[src/rtl/pipeline_ctrl_pkg.sv]
// Shared definitions for pipeline_ctrl: stage indices, FSM encoding, stall/flush bus width.
// Optional perf counters are enabled with PERF_CNT_EN.
`ifndef PIPELINE_CTRL_DEFS
`define PIPELINE_CTRL_DEFS
`define PIPE_REG_W 5
`endif

package pipeline_ctrl_pkg;
   localparam int STG_IF  = 0;
   localparam int STG_ID  = 1;
   localparam int STG_EX  = 2;
   localparam int STG_MEM = 3;

   localparam logic [0:0] ST_RUN        = 1'b0;
   localparam logic [0:0] ST_REDIR_WAIT = 1'b1;

   // Every register downstream of the PC is bubbled on an exception.
   localparam logic [`PIPE_REG_W-1:0] EXC_FLUSH = 5'b11110;
   localparam logic [`PIPE_REG_W-1:0] RST_STALL = 5'b11111;

   // Hold the requesting stage and everything upstream of it.
   function automatic logic [`PIPE_REG_W-1:0] hold_mask(input logic [2:0] k);
      hold_mask = '0;
      for (int i = 0; i < `PIPE_REG_W; i++)
         if (i <= int'(k)) hold_mask[i] = 1'b1;
   endfunction

   // Bubble the register just downstream of the held stage.
   function automatic logic [`PIPE_REG_W-1:0] bubble_mask(input logic [2:0] k);
      bubble_mask = `PIPE_REG_W'(1) << (k + 3'd1);
   endfunction
endpackage

[src/rtl/pipeline_perf_cnt.sv]
// Stall-cycle and accepted-exception counters for pipeline_ctrl (built only with PERF_CNT_EN).
module pipeline_perf_cnt #(
   parameter int CNT_W = 32
) (
   input  logic             clk,
   input  logic             rst,
   input  logic             stall_pc,
   input  logic             exc_acc,
   output logic [CNT_W-1:0] stall_cnt,
   output logic [CNT_W-1:0] flush_cnt
);
   // Both counters wrap naturally at 2^CNT_W.
   always_ff @(posedge clk or posedge rst) begin
      if (rst) begin
         stall_cnt <= '0;
         flush_cnt <= '0;
      end else begin
         if (stall_pc) stall_cnt <= stall_cnt + CNT_W'(1);
         if (exc_acc)  flush_cnt <= flush_cnt + CNT_W'(1);
      end
   end
endmodule

[src/rtl/pipeline_ctrl.sv]
// Pipeline hazard/exception controller: per-register stall/flush and PC redirect.
// Define PERF_CNT_EN to build the stall/flush performance counters.
module pipeline_ctrl
   import pipeline_ctrl_pkg::*;
#(
   parameter int CNT_W = 32
) (
   input  logic                   clk,
   input  logic                   rst,
   input  logic                   if_stallreq,
   input  logic                   id_stallreq,
   input  logic                   ex_stallreq,
   input  logic                   mem_stallreq,
   input  logic                   exc_flag,
   input  logic [31:0]            exc_target,
   output logic [`PIPE_REG_W-1:0] stall,
   output logic [`PIPE_REG_W-1:0] flush,
   output logic                   redir_en,
   output logic [31:0]            redir_pc,
   output logic [CNT_W-1:0]       stall_cnt,
   output logic [CNT_W-1:0]       flush_cnt
);
   logic [0:0]       state_q, state_d;
   logic [31:0]      tgt_q, tgt_d;
   logic [STG_MEM:0] req;
   logic [2:0]       kidx;

   assign req = {mem_stallreq, ex_stallreq, id_stallreq, if_stallreq};

   always_comb begin
      kidx = 3'd0;
      for (int i = STG_IF; i <= STG_MEM; i++)
         if (req[i]) kidx = 3'(i);
   end

   always_comb begin
      stall    = '0;
      flush    = '0;
      redir_en = 1'b0;
      redir_pc = '0;
      state_d  = state_q;
      tgt_d    = tgt_q;
      if (rst) begin
         stall = RST_STALL;
         flush = EXC_FLUSH;
      end else if (state_q == ST_REDIR_WAIT) begin
         // New exceptions and hazards are ignored: the captured target wins.
         flush = EXC_FLUSH;
         if (if_stallreq) begin
            stall[STG_IF] = 1'b1;
         end else begin
            redir_en = 1'b1;
            redir_pc = tgt_q;
            state_d  = ST_RUN;
         end
      end else if (exc_flag) begin
         flush = EXC_FLUSH;
         if (if_stallreq) begin
            // Fetch still in flight: park the target until the I-side bus frees.
            stall[STG_IF] = 1'b1;
            tgt_d         = exc_target;
            state_d       = ST_REDIR_WAIT;
         end else begin
            redir_en = 1'b1;
            redir_pc = exc_target;
         end
      end else if (|req) begin
         stall = hold_mask(kidx);
         flush = bubble_mask(kidx);
      end
   end

   always_ff @(posedge clk or posedge rst) begin
      if (rst) begin
         state_q <= ST_RUN;
         tgt_q   <= '0;
      end else begin
         state_q <= state_d;
         tgt_q   <= tgt_d;
      end
   end

`ifdef PERF_CNT_EN
   logic exc_acc;
   assign exc_acc = ~rst & (state_q == ST_RUN) & exc_flag;

   pipeline_perf_cnt #(.CNT_W(CNT_W)) u_perf (
      .clk       (clk),
      .rst       (rst),
      .stall_pc  (stall[STG_IF]),
      .exc_acc   (exc_acc),
      .stall_cnt (stall_cnt),
      .flush_cnt (flush_cnt)
   );
`else
   assign stall_cnt = '0;
   assign flush_cnt = '0;
`endif
endmodule

[config.mk]
export PLATFORM = ihp-sg13g2
export DESIGN_NAME = pipeline_ctrl
export DESIGN_NICKNAME = d
export VERILOG_FILES = /design/src/rtl/pipeline_ctrl_pkg.sv /design/src/rtl/pipeline_perf_cnt.sv /design/src/rtl/pipeline_ctrl.sv
export SDC_FILE = /design/constraint.sdc
export NUM_CORES = 1
export LEC_CHECK = 0
export ABC_AREA = 1
export BUFFER_PORTS_ARGS = -buffer_cell sg13g2_buf_4
export CAP_MARGIN = 20
export CORE_ASPECT_RATIO = 1.25
export CORE_MARGIN = 22
export CORE_UTILIZATION = 45
export DETAILED_ROUTE_END_ITERATION = 8
export PLACE_DENSITY = 0.86
export SYNTH_ARGS = -nofsm -noshare
export SYNTH_HDL_FRONTEND = slang
export SYNTH_SLANG_ARGS = --single-unit
[constraint.sdc]
create_clock -name clk -period 1.8 [get_ports clk]
set_clock_uncertainty 0.05 [all_clocks]
set_input_delay 0.27 -clock clk [delete_from_list [all_inputs] [get_ports clk]]
set_output_delay 0.27 -clock clk [all_outputs]
set_load 0.1 [all_outputs]
# After elaboration in Yosys (flattened, before gate mapping)
# Index checks and enable logic that the tools add are counted.
[classes]
addsub = 1
order_cmp = 4
n_shift = 1
mux = 29
n_bitwise = 2
n_reduce_logical = 2
[ops]
columns = ["operator", "n"]
rows = [
  ["32-bit 2-to-1 mux", 5],
  ["5-bit 2-to-1 mux", 6],
  ["1-bit 2-to-1 mux", 14],
  ["4-bit 2-to-1 mux", 2],
  ["2-bit by 3-bit <= comparator with 1-bit output, first input constant", 2],
  ["1-bit by 3-bit << shifter with 5-bit output, first input constant", 1],
  ["4-bit AND reduction", 1],
  ["4-bit OR reduction", 1],
  ["3-bit by 1-bit adder with 3-bit output, second input constant", 1],
  ["1-bit by 3-bit <= comparator with 1-bit output, first input constant", 1],
  ["3-bit <= comparator, first input constant", 1],
  ["3-bit 2-to-1 mux", 1],
  ["2-bit 2-to-1 mux", 1],
  ["1-bit NOT", 2],
]
[word_totals]
regBits = 33
input_bits = 39
output_inout_bits = 107
word_cells = 41

# Longest topological paths before layout
# Gate-level depths: netlist (run 1).
[logic_depth]
word_depth = 9
mapped_depth = 7

# Least setup slack after synthesis (run 1)
# OpenSTA, ideal clock, no wires.
[synth_timing]
kind = "input to output"
from = "in rst"
to = "out stall[0]"
arrival_time_ns = 1.815
t_required_ns = 1.480
path_slack_ns = -0.335
stages = 3
n_path_buf = 1
path_cell_list = "buf_2 -> inv_1 -> nand3_1"
[synth_between]
elab_chain_len = 1
[synth_rtl]
columns = ["element", "line", "source"]
rows = [
  ["start: declaration", "pipeline_ctrl.sv:9", "input logic rst,"],
  ["5-bit 2-to-1 mux", "pipeline_ctrl.sv:43", "if (rst) begin"],
  ["end: declaration", "pipeline_ctrl.sv:16", "output logic [`PIPE_REG_W-1:0] stall,"],
]
# Every way passes these cells.

# Worst setup path after layout (run 1)
[layout_timing]
from = "reg state_q"
to = "out redir_pc[27]"
[layout_between]
elab_chain_len = 2
[layout_rtl]
columns = ["element", "line", "source"]
rows = [
  ["start: declaration", "pipeline_ctrl.sv:23", "logic [0:0] state_q, state_d;"],
  ["start signal: assignment", "pipeline_ctrl.sv:78", "state_q <= state_d;"],
  ["32-bit 2-to-1 mux", "pipeline_ctrl.sv:46", "end else if (state_q == ST_REDIR_WAIT) begin"],
  ["32-bit 2-to-1 mux", "pipeline_ctrl.sv:43", ""],
  ["end: declaration", "pipeline_ctrl.sv:19", "output logic [31:0] redir_pc,"],
]
# Every way passes these cells.

==> results of run 1 <==
==> kinds of logic after synthesis <==
family                 synth area share [%]
and+or+nand+nor                        21.5
other                                 0.180
buffers and inverters                  22.4
DFF                                    40.1
AOI/OAI and AO/OA                      15.8
==> synthesized netlist by cell type <==
cell | n | area [um2]
sg13g2_a21oi_1 | 32 | 290
sg13g2_a22oi_1 | 1 | 10.8
sg13g2_buf_1 | 78 | 566
sg13g2_buf_2 | 1 | 9.07
sg13g2_buf_4 | 7 | 102
sg13g2_dfrbpq_1 | 33 | 1620
sg13g2_inv_1 | 40 | 218
sg13g2_inv_2 | 1 | 7.26
sg13g2_nand2_1 | 70 | 508
sg13g2_nand3_1 | 33 | 299
sg13g2_nor2_1 | 4 | 29.0
sg13g2_nor2_2 | 2 | 21.8
sg13g2_nor3_1 | 1 | 9.07
sg13g2_o21ai_1 | 37 | 336
sg13g2_tielo | 1 | 7.26
==> layout make-up <==
class	count	area, um2
sequential	33	1620
multi-input combinational	180	1500
clock buffer	9	131
tie	65	472
fill	473	3200
clock inverter	7	38.1
inverter	41	227
timing repair buffer	118	1440
==> routing by layer <==
layer | global-route usage [%] | routed length (um) | vias up
Metal3 | 11.4 | 4570 | 47
Metal2 | 19.7 | 5830 | 943
Metal5 | 0 | 0 | -
Metal1 | - | - | 1192
Metal4 | 0 | 204 | 0
==> sequential cells by signal (all words and copies together), names as in the netlist <==
signal   count
state_q      1
tgt_q       32
==> critical path, stage by stage (launching register included) <==
cell and delay (ns):
sg13g2_dfrbpq_1 0.21, sg13g2_inv_1 0.06, sg13g2_nor2_2 0.15, sg13g2_buf_1 0.13, sg13g2_buf_1 0.16, sg13g2_nand2_1 0.08, sg13g2_a21oi_1 0.11, sg13g2_buf_4 0.19
==> placed cells by master, fill, tap and decap left out <==
cell type         n
sg13g2_a21oi_1   32
sg13g2_nand3_1   33
sg13g2_o21ai_1   37
sg13g2_nor2_1     4
sg13g2_inv_2      2
sg13g2_buf_2      1
sg13g2_nor2_2     2
sg13g2_a22oi_1    1
sg13g2_nand2_1   70
sg13g2_buf_1     37
sg13g2_inv_1     46
sg13g2_buf_4     89
sg13g2_tielo     65
sg13g2_nor3_1     1
sg13g2_dfrbpq_1  33
==> per-stage QoR <==
stage	hold WS (ns)	power [uW]	instance area [um2]	worst slack, ns
floorplan	0.218	1900	4500	0.0143
global placement	0.228	2030	5260	0.331
detailed placement	0.231	2050	5260	0.317
CTS	0.166	2420	5430	0.157
global route	0.161	2510	5430	0.0577
finish	0.175	2420	5430	0.168
==> final timing paths <==
path                                 from      endpoint  slack (ns)  cells after the start
max in group asynchronous             rst     tgt_q[10]        0.94                      4
min in group asynchronous             rst     tgt_q[18]        0.44                      3
min reg2reg                     tgt_q[11]     tgt_q[11]        0.24                      2
min                        exc_target[25]     tgt_q[25]        0.17                      3
max reg2reg                       state_q     tgt_q[17]        0.70                      5
max                               state_q  redir_pc[27]        0.17                      7
==> where the power goes <==
group / switching (uW) / total, uW / internal [uW]
registers: 54.6 / 1260 / 1210
clock network: 177 / 372 / 194
logic: 618 / 789 / 171
total: 850 / 2420 / 1570
==> implementation parameters, run 1 <==
Parameter                              Value

Clock network
  Number of buffers on the longest clock path    2
  Clock root buffer master    sg13g2_buf_4
  Worst skew pair latency    0.22 ns
  Sink Count    33
  Post-CTS sizing    0
  Number of buffers added for setup after CTS    0
  CTS tree    done
  Clock Pin Slew Worst Setup and Hold Paths    0.04 ns
  Number of clock buffers inserted by TritonCTS    9
  H-tree depth    3
  Number of buffers added to fix hold violations after cts    0

Drt
  Total vias in the final route    2182
  Total Wirelength    about 11000 um
  TritonRoute pass-1 iters    5
  DR WL/cell    23.4 um
  Post-route ant nets    0
  Post-route DRC violation count    0
  DRT iter0 DRCs    141
  Post-DR vias/cell    roughly 4.8

GRT
  Via count of the first global-routing pass    2236
  Global routing usage summed across all routing layers    ~7.5%
  Wire length of the first global-routing pass    15400 um
  Pin count of the biggest net entering global routing    9
  GRT overflow    0
  Initial antenna violation count    0

Setup path
  CP arrival    1.31 ns
  Crit path max fanout    8
  Type of destination of the critical path    output port
  Setup Crit Path Kind    flip-flop to output port
  Worst endpoint required time    1.48 ns
  Kind of start point of the critical path    flip-flop

STA
  Pins over their fanout limit    0
  Transition time at the pin with the least slew margin    between 0.2 and 0.25 ns
  Post-layout minimum cycle time    1.63 ns
  Final-report setup violation count    0
  Upper clock frequency limit    613 MHz
  Setup repair after global routing missed its margin    no
  Slew Limit Fails    0
  Period utilisation layout    around nine tenths
  Total negative slack    0 ns
  Slew Limit Headroom    91.4%
  Final Hold Vio Count    0

Pwr
  Static leakage power    0.233 uW
  Peak supply drop    around 4300 uV
  Power per cell area    446 mW/mm2

Floorplanning
  Die outline width    129 um
  Core Footprint    0.00862 mm2
  Effective utilization at floorplan    46.7%
  Number of rows in the core area    27
  Die Span Y    between 100 and 150 um
  Io pins    146
  Overall die area    just under 0.02 mm2
  Well Taps    0

Synth
  Post-synthesis cell area    0.00403 mm2
  Number of distinct library cells after synthesis    15
  Post-synthesis sequential element count    33
  Instance count of the mapped netlist    341
  Sequential-to-total area share from yosys stat    about two fifths
  Mean post-synth cell area    11.8 um2
  Number of warnings printed during yosys synthesis    1

Finish
  Fraction of final layout cells sized beyond drive strength 1    20.8%
  Layout Cells excl Fill    between 400 and 500
  N_diodes    0
  Net count of the finished layout    487
  Post-Route Utilization    62.9%
  Synthesis-to-finish area growth    34.7%

Placed design
  Total instance count after detailed placement    around 440
  DPL Wire Length    9270 um
  Port Buffer Count    80
  GPL Wtd Cong    between 0.6 and 0.7

Outcome
  Run status    complete, no violations

Worst hold path
  Hold crit path type    input pin to flip-flop

Job
  Max-cap viol count    0
No activity file was read; power rests on OpenSTA's default activity.
==> run 2, diff against run 1 <==
--- a/config.mk
+++ b/config.mk
@@ -10,9 +10,9 @@
 export CAP_MARGIN = 20
 export CORE_ASPECT_RATIO = 1.25
 export CORE_MARGIN = 22
-export CORE_UTILIZATION = 45
+export CORE_UTILIZATION = 40
 export DETAILED_ROUTE_END_ITERATION = 8
-export PLACE_DENSITY = 0.86
+export PLACE_DENSITY = 0.81
 export SYNTH_ARGS = -nofsm -noshare
 export SYNTH_HDL_FRONTEND = slang
 export SYNTH_SLANG_ARGS = --single-unit
==> constraint.sdc (replaced) <==
create_clock -name clk -period 1.3 [get_ports clk]
set_clock_uncertainty 0.05 [all_clocks]
set_input_delay 0.195 -clock clk [delete_from_list [all_inputs] [get_ports clk]]
set_output_delay 0.195 -clock clk [all_outputs]
set_load 0.1 [all_outputs]
==> run 2 against run 1 <==
- the run now ends with negative setup slack unresolved
- sequential power grew 39%
- die area increased by 8.4%
- combinational power increased by 57%
- hold slack got worse by 0.073 ns
- via count is 2.4% higher
- register-to-register slack worse by 0.58 ns
- flip-flop and latch count stayed put
- non-clock buffer count increased by 7
- clock power grew 41%
- worst setup slack lost 0.18 ns
==> implementation parameters, run 2 (same netlist as run 1, synthesis figures left out) <==
Parameter                              Value

Pwr
  Static leakage power    0.285 uW (+23%)
  Clock share of power    14.9% (-0.5 points)
  Switching power summed over all nets    1230 uW (+45%)
  Internal power consumption    2280 uW (+45%)
  Part of the total power dissipated in sequential elements    49.8% (-2.3 points)
  Peak supply drop    3230 uV (-24%)
  Portion of total power attributed to combinational logic    35.2% (+2.6 points)
  Power per cell area    572 mW/mm2 (+28%)
  Share of total power consumed by net switching    35.1% (about the same)

Floorplanning
  Number of rows in the core area    29 (+7.4%)
  Effective utilization at floorplan    41.2% (-5.6 points)
  Well Taps    0 (unchanged)
  Overall die area    0.0209 mm2 (+8.4%)
  Die outline width    134 um (+4.0%)
  Io pins    146 (unchanged)
  Core Footprint    0.00979 mm2 (+14%)
  Die Span Y    156 um (+4.3%)

Drt
  Total Wirelength    11100 um (+4.5%)
  Post-route DRC violation count    0 (unchanged)
  DR WL/cell    24.1 um (+2.9%)
  TritonRoute pass-1 iters    4 (-1)
  Post-route ant nets    0 (unchanged)
  Post-DR vias/cell    4.86 (+0.87%)
  DRT iter0 DRCs    129 (-8.5%)
  Total vias in the final route    2235 (+2.4%)

Setup path
  Reg-to-Reg Start    state_q
  Type of destination of the critical path    output port
  Crit path max fanout    8 (unchanged)
  Kind of start point of the critical path    flip-flop
  Cell repeated most along the worst path    sg13g2_buf_8
  Slowest-stage cell, CP    sg13g2_dfrbpq_2
  Worst-path cell chain    inv_1 > nor2_2 > buf_2 > buf_8 > nand2_1 > a21oi_2 > buf_8
  Crit path buffers/inverters    4 (unchanged)
  Dominant delay contributor by cell family on the critical path    buffers and inverters
  CP arrival    1.07 ns (-0.24 ns)
  Logic depth of the worst path, buffers included    7 (unchanged)
  Worst-case register-to-register setup slack    0.12 ns (-0.58 ns)
  Crit-path max cell delay    0.20 ns (about the same)
  Worst Setup SP    state_q
  Worst endpoint required time    1.05 ns (-0.43 ns)
  Critical Path End    redir_pc[1]
  Worst flop-to-flop path endpoint    tgt_q[26]
  Register-to-Register Path Depth    7 (+2)
  Setup Crit Path Kind    flip-flop to output port

GRT
  Initial antenna violation count    0 (unchanged)
  Wire length of the first global-routing pass    16300 um (+5.9%)
  Global routing usage summed across all routing layers    7.30% (-0.23 points)
  GRT overflow    0 (unchanged)
  Via count of the first global-routing pass    2326 (+4.0%)
  Pin count of the biggest net entering global routing    9 (unchanged)

Worst hold path
  Launch point of the worst hold path    exc_target[21]
  Hold crit path type    input pin to flip-flop

STA
  Setup repair after global routing missed its margin    yes
  Final Hold Vio Count    0 (unchanged)
  Post-layout minimum cycle time    ~1.3 ns
  Total negative slack    -0.0613 ns (-0.0613 ns)
  Period utilisation layout    101%
  Slew Limit Fails    0 (unchanged)
  Worst setup margin    -0.0145 ns (-0.183 ns)
  Final-report setup violation count    7 (+7)
  Slew Limit Headroom    90.6% (-0.82 points)
  Pins over their fanout limit    0 (unchanged)
  Transition time at the pin with the least slew margin    0.237 ns (+0.0205 ns)
  Upper clock frequency limit    761 MHz

Job
  Max-cap viol count    0 (unchanged)

Clock network
  Worst skew pair latency    0.21 ns (about the same)
  Number of buffers on the longest clock path    2 (unchanged)
  Sink Count    33 (unchanged)
  CTS tree    done
  Clock root buffer master    sg13g2_buf_4
  Number of clock buffers inserted by TritonCTS    9 (unchanged)
  Clock Pin Slew Worst Setup and Hold Paths    0.04 ns (about the same)
  Number of buffers added to fix hold violations after cts    0 (unchanged)
  H-tree depth    3 (unchanged)

Finish
  Most frequent cells in the layout    65 x sg13g2_tielo, 63 x sg13g2_nand2_1, 62 x sg13g2_buf_4
  Fraction of final layout cells sized beyond drive strength 1    34.3% (+14 points)
  Post-Route Utilization    62.8% (-0.19 points)
  Register with the most flip-flops    tgt_q
  Layout Cells excl Fill    460 (+1.5%)
  Net count of the finished layout    494 (+1.4%)
  N_diodes    0 (unchanged)
  Most common cell after layout, fill and taps aside    sg13g2_tielo
  Biggest registers after layout    tgt_q x32, state_q x1
  Max FFs per register    32 (unchanged)
  Synthesis-to-finish area growth    52.4%

Outcome
  Violations in the final reports    negative setup slack
  Run status    complete, but fails checks

Placed design
  Setup Slack @ Placement    0.0374 ns (-0.280 ns)
  GPL Wtd Cong    0.613 (-2.5%)
  Port Buffer Count    80 (unchanged)
  DPL Wire Length    9290 um (+0.21%)
  Total instance count after detailed placement    436 (-0.23%)
-- run 2: worst min path at each step --
stage / to / slack, ns / depth (start not counted)
floorplan: tgt_q[0] / 0.22 / 2
global placement: tgt_q[4] / 0.23 / 2
detailed placement: tgt_q[16] / 0.23 / 2
CTS: tgt_q[21] / 0.1 / 3
global route: tgt_q[15] / 0.09 / 3
finish: tgt_q[21] / 0.10 / 3
-- run 2: stage by stage --
stage | cell area, um2 | total power [uW] | hold slack [ns]
floorplan | 4690 | 2660 | 0.218
global placement | 5520 | 2860 | 0.228
detailed placement | 5520 | 2890 | 0.232
CTS | 6100 | 3490 | 0.0953
global route | 6140 | 3640 | 0.0939
finish | 6140 | 3510 | 0.101
-- run 2: layout make-up --
cell class	count	area, um2
fillers	500	3650
repair buffers	125	1930
multi-input cells	180	1720
flip-flops and latches	33	1620
tie cells	65	472
inverters	41	232
clock buffers	9	131
clock inverters	7	38.1
-- run 2: power by group through the flow --
| stage | sequential [uW] | combinational (uW) | clock (uW) |
|---|---|---|---|
| after floorplan | 1740 | 919 | 0 |
| after global placement | 1750 | 1110 | 0 |
| final | 1750 | 1240 | 525 |
| after detailed placement | 1760 | 1130 | 0 |
| after CTS | 1740 | 1220 | 531 |
| after global routing | 1760 | 1310 | 573 |
-- run 2: what timing repair did --
item,CTS,global route
endpoints found under the setup margin,29,37
setup buffers,9,0
gates resized for setup,43,10
pin swaps,10,6
-- run 2: routing by layer --
layer,vias up,global-route usage (%),routed length (um)
Metal5,-,0,0
Metal3,38,11.1,4830
Metal1,1206,-,-
Metal4,0,0,197
Metal2,991,19.1,6060
-- run 2: worst min-delay path: cells and delay by family --
kind | cells | cell delay (ns)
buffers and inverters | 2 | 0.09
AOI/OAI and AO/OA | 1 | 0.05
==> run 3, diff against run 2 <==
--- a/config.mk
+++ b/config.mk
@@ -9,10 +9,10 @@
 export BUFFER_PORTS_ARGS = -buffer_cell sg13g2_buf_4
 export CAP_MARGIN = 20
 export CORE_ASPECT_RATIO = 1.25
-export CORE_MARGIN = 22
+export CORE_MARGIN = 20
 export CORE_UTILIZATION = 40
 export DETAILED_ROUTE_END_ITERATION = 8
-export PLACE_DENSITY = 0.81
+export PLACE_DENSITY = 0.78
 export SYNTH_ARGS = -nofsm -noshare
 export SYNTH_HDL_FRONTEND = slang
 export SYNTH_SLANG_ARGS = --single-unit
==> constraint.sdc (replaced) <==
create_clock -name clk -period 1.4 [get_ports clk]
set_clock_uncertainty 0.05 [all_clocks]
set_input_delay 0.21 -clock clk [delete_from_list [all_inputs] [get_ports clk]]
set_output_delay 0.21 -clock clk [all_outputs]
set_load 0.1 [all_outputs]
==> run 3 against run 2 <==
- the run now ends clean
- hold slack better by 0.017 ns
- via count decreased by 3.1%
- cell count increased by 0.43%
- combinational power down 11%
- routed wire length down 7.6%
- critical path depth unchanged
- first-iteration DRC count fell by 56%
- largest cell class unchanged
- highest routed layer unchanged
==> implementation parameters, run 3 (same netlist as run 1, synthesis figures left out) <==
Parameter                              Value

Finish
  Register with the most flip-flops    tgt_q
  Count of fill cells added during filler insertion    501 (+0.20%)
  Max FFs per register    32 (unchanged)
  N_diodes    0 (unchanged)
  Post-Route Utilization    63.1% (+0.36 points)
  Biggest registers after layout    tgt_q x32, state_q x1
  Net count of the finished layout    496 (+0.40%)
  Most frequent cells in the layout    73 x sg13g2_buf_4, 65 x sg13g2_nand2_1, 65 x sg13g2_tielo
  Fraction of final layout cells sized beyond drive strength 1    30.3% (-4.0 points)
  Most common cell after layout, fill and taps aside    sg13g2_buf_4
  Synthesis-to-finish area growth    48.0%

GRT
  Wire length of the first global-routing pass    15500 um (-5.1%)
  Via count of the first global-routing pass    2263 (-2.7%)
  Global routing usage summed across all routing layers    7.14% (-0.16 points)
  Initial antenna violation count    0 (unchanged)
  Pin count of the biggest net entering global routing    9 (unchanged)
  GRT overflow    0 (unchanged)

Clock network
  Number of clock buffers inserted by TritonCTS    9 (unchanged)
  CTS tree    done
  Sink Count    33 (unchanged)
  Number of buffers added to fix hold violations after cts    0 (unchanged)
  Worst skew pair latency    0.22 ns (about the same)
  H-tree depth    3 (unchanged)
  Number of buffers on the longest clock path    2 (unchanged)
  Clock Pin Slew Worst Setup and Hold Paths    0.04 ns (about the same)
  Clock root buffer master    sg13g2_buf_4

Pwr
  Static leakage power    0.266 uW (-6.7%)
  Power per cell area    537 mW/mm2 (-6.0%)
  Total power    3210 uW (-8.7%)
  Peak supply drop    7030 uV (+120%)

STA
  Transition time at the pin with the least slew margin    0.218 ns (-0.0186 ns)
  Setup repair after global routing missed its margin    yes
  Slew Limit Fails    0 (unchanged)
  Period utilisation layout    95.5%
  Upper clock frequency limit    between 700 and 800 MHz
  Final Hold Vio Count    0 (unchanged)
  Slew Limit Headroom    91.3% (+0.74 points)
  Pins over their fanout limit    0 (unchanged)
  Final-report setup violation count    0 (-7)
  Total negative slack    0 ns (+0.0613 ns)
  Post-layout minimum cycle time    1.34 ns

Drt
  DR WL/cell    22.2 um (-8.0%)
  Routed length on Metal2    5650 um (-6.8%)
  TritonRoute pass-1 iters    4 (unchanged)
  Total vias in the final route    2166 (-3.1%)
  Post-DR vias/cell    4.69 (-3.5%)
  Total Wirelength    10200 um (-7.6%)
  Post-route ant nets    0 (unchanged)
  Detailed-routed wire length on Metal3    4500 um (-6.8%)
  Post-route DRC violation count    0 (unchanged)
  DRT iter0 DRCs    57 (-56%)
  Routed wl Metal4    96 um (-51%)

Floorplanning
  Number of rows in the core area    28 (-3.4%)
  Well Taps    0 (unchanged)
  Die outline width    130 um (-3.0%)
  Core Footprint    0.00945 mm2 (-3.4%)
  Die Span Y    152 um (-2.6%)
  Effective utilization at floorplan    42.6% (+1.5 points)
  Overall die area    0.0198 mm2 (-5.5%)
  Io pins    146 (unchanged)

Placed design
  Port Buffer Count    80 (unchanged)
  DPL Wire Length    8740 um (-5.8%)
  GPL Wtd Cong    0.599 (-2.2%)

Setup path
  Setup Crit Path Kind    flip-flop to output port
  Crit path max fanout    8 (unchanged)
  CP arrival    1.08 ns (about the same)
  Kind of start point of the critical path    flip-flop
  Worst endpoint required time    1.14 ns (+0.09 ns)
  Type of destination of the critical path    output port

Outcome
  Run status    complete, no violations

Worst hold path
  Hold crit path type    input pin to flip-flop

Job
  Max-cap viol count    0 (unchanged)
run 3: cell count changes in the layout (fill, tap and decap cells not counted):
cell / before / now
sg13g2_a21oi_1: 0 / 2
sg13g2_a21oi_2: 32 / 30
sg13g2_buf_1: 25 / 37
sg13g2_buf_2: 9 / 2
sg13g2_buf_4: 62 / 73
sg13g2_buf_8: 38 / 24
sg13g2_inv_1: 45 / 46
sg13g2_inv_2: 2 / 1
sg13g2_nand2_1: 63 / 65
sg13g2_nand2_2: 7 / 5
sg13g2_nor2_1: 1 / 4
sg13g2_nor2_2: 5 / 2
run 3: report_power, final:
part	internal [uW]	total [uW]	switching, uW
clock network	250	478	228
logic	284	1100	817
registers	1550	1630	74.3
run 3: timing repair:
item                       4_1_cts  5_1_grt
resized for setup               15       17
setup endpoints to repair       16       29
pin swaps                        0        8
setup buffers                    0        4
run 3: worst max-delay path: stages, from the launching register on:
cell	delay, ns
sg13g2_dfrbpq_2	0.20
sg13g2_inv_1	0.05
sg13g2_nor2_2	0.10
sg13g2_buf_8	0.10
sg13g2_buf_4	0.11
sg13g2_nand2_1	0.07
sg13g2_a21oi_2	0.09
sg13g2_buf_8	0.12
run 3: path summary, 6_finish.rpt:
check | slack (ns) | endpoint | startpoint | cells past startpoint
hold reg to reg | 0.24 | tgt_q[10] | tgt_q[10] | 2
min in group asynchronous | 0.36 | tgt_q[28] | rst | 3
setup reg to reg | 0.34 | tgt_q[13] | state_q | 6
hold / removal | 0.12 | state_q | exc_flag | 3
setup / recovery | 0.06 | redir_pc[26] | state_q | 7
max in group asynchronous | 0.65 | tgt_q[5] | rst | 4
run 3: layout make-up:
class	count	area (um2)	area share [%]
Multi-Input combinational cell	180	1690	28.4
Timing Repair Buffer	127	1780	29.9
Clock buffer	9	131	2.19
Inverter	41	230	3.86
Clock inverter	7	38.1	0.639
Tie cell	65	472	7.91
Sequential cell	33	1620	27.1
run 3: layer usage:
layer | part of all wire, % | track usage, % | up-vias
Metal2 | 55 | 18.2 | 932
Metal5 | 0 | 0 | -
Metal4 | 0.94 | 0 | 0
Metal3 | 44 | 11.3 | 22
Metal1 | - | - | 1212
run 3: stage by stage:
stage	hold WS (ns)	setup slack, ns	area [um2]	std cells
final	0.118	0.0623	5960	462
after global routing	0.105	-0.0211	5960	462
after CTS	0.109	0.00222	5810	458
after detailed placement	0.232	0.162	5520	442
after global placement	0.231	0.180	5520	442
after floorplan	0.218	-0.0662	4670	405
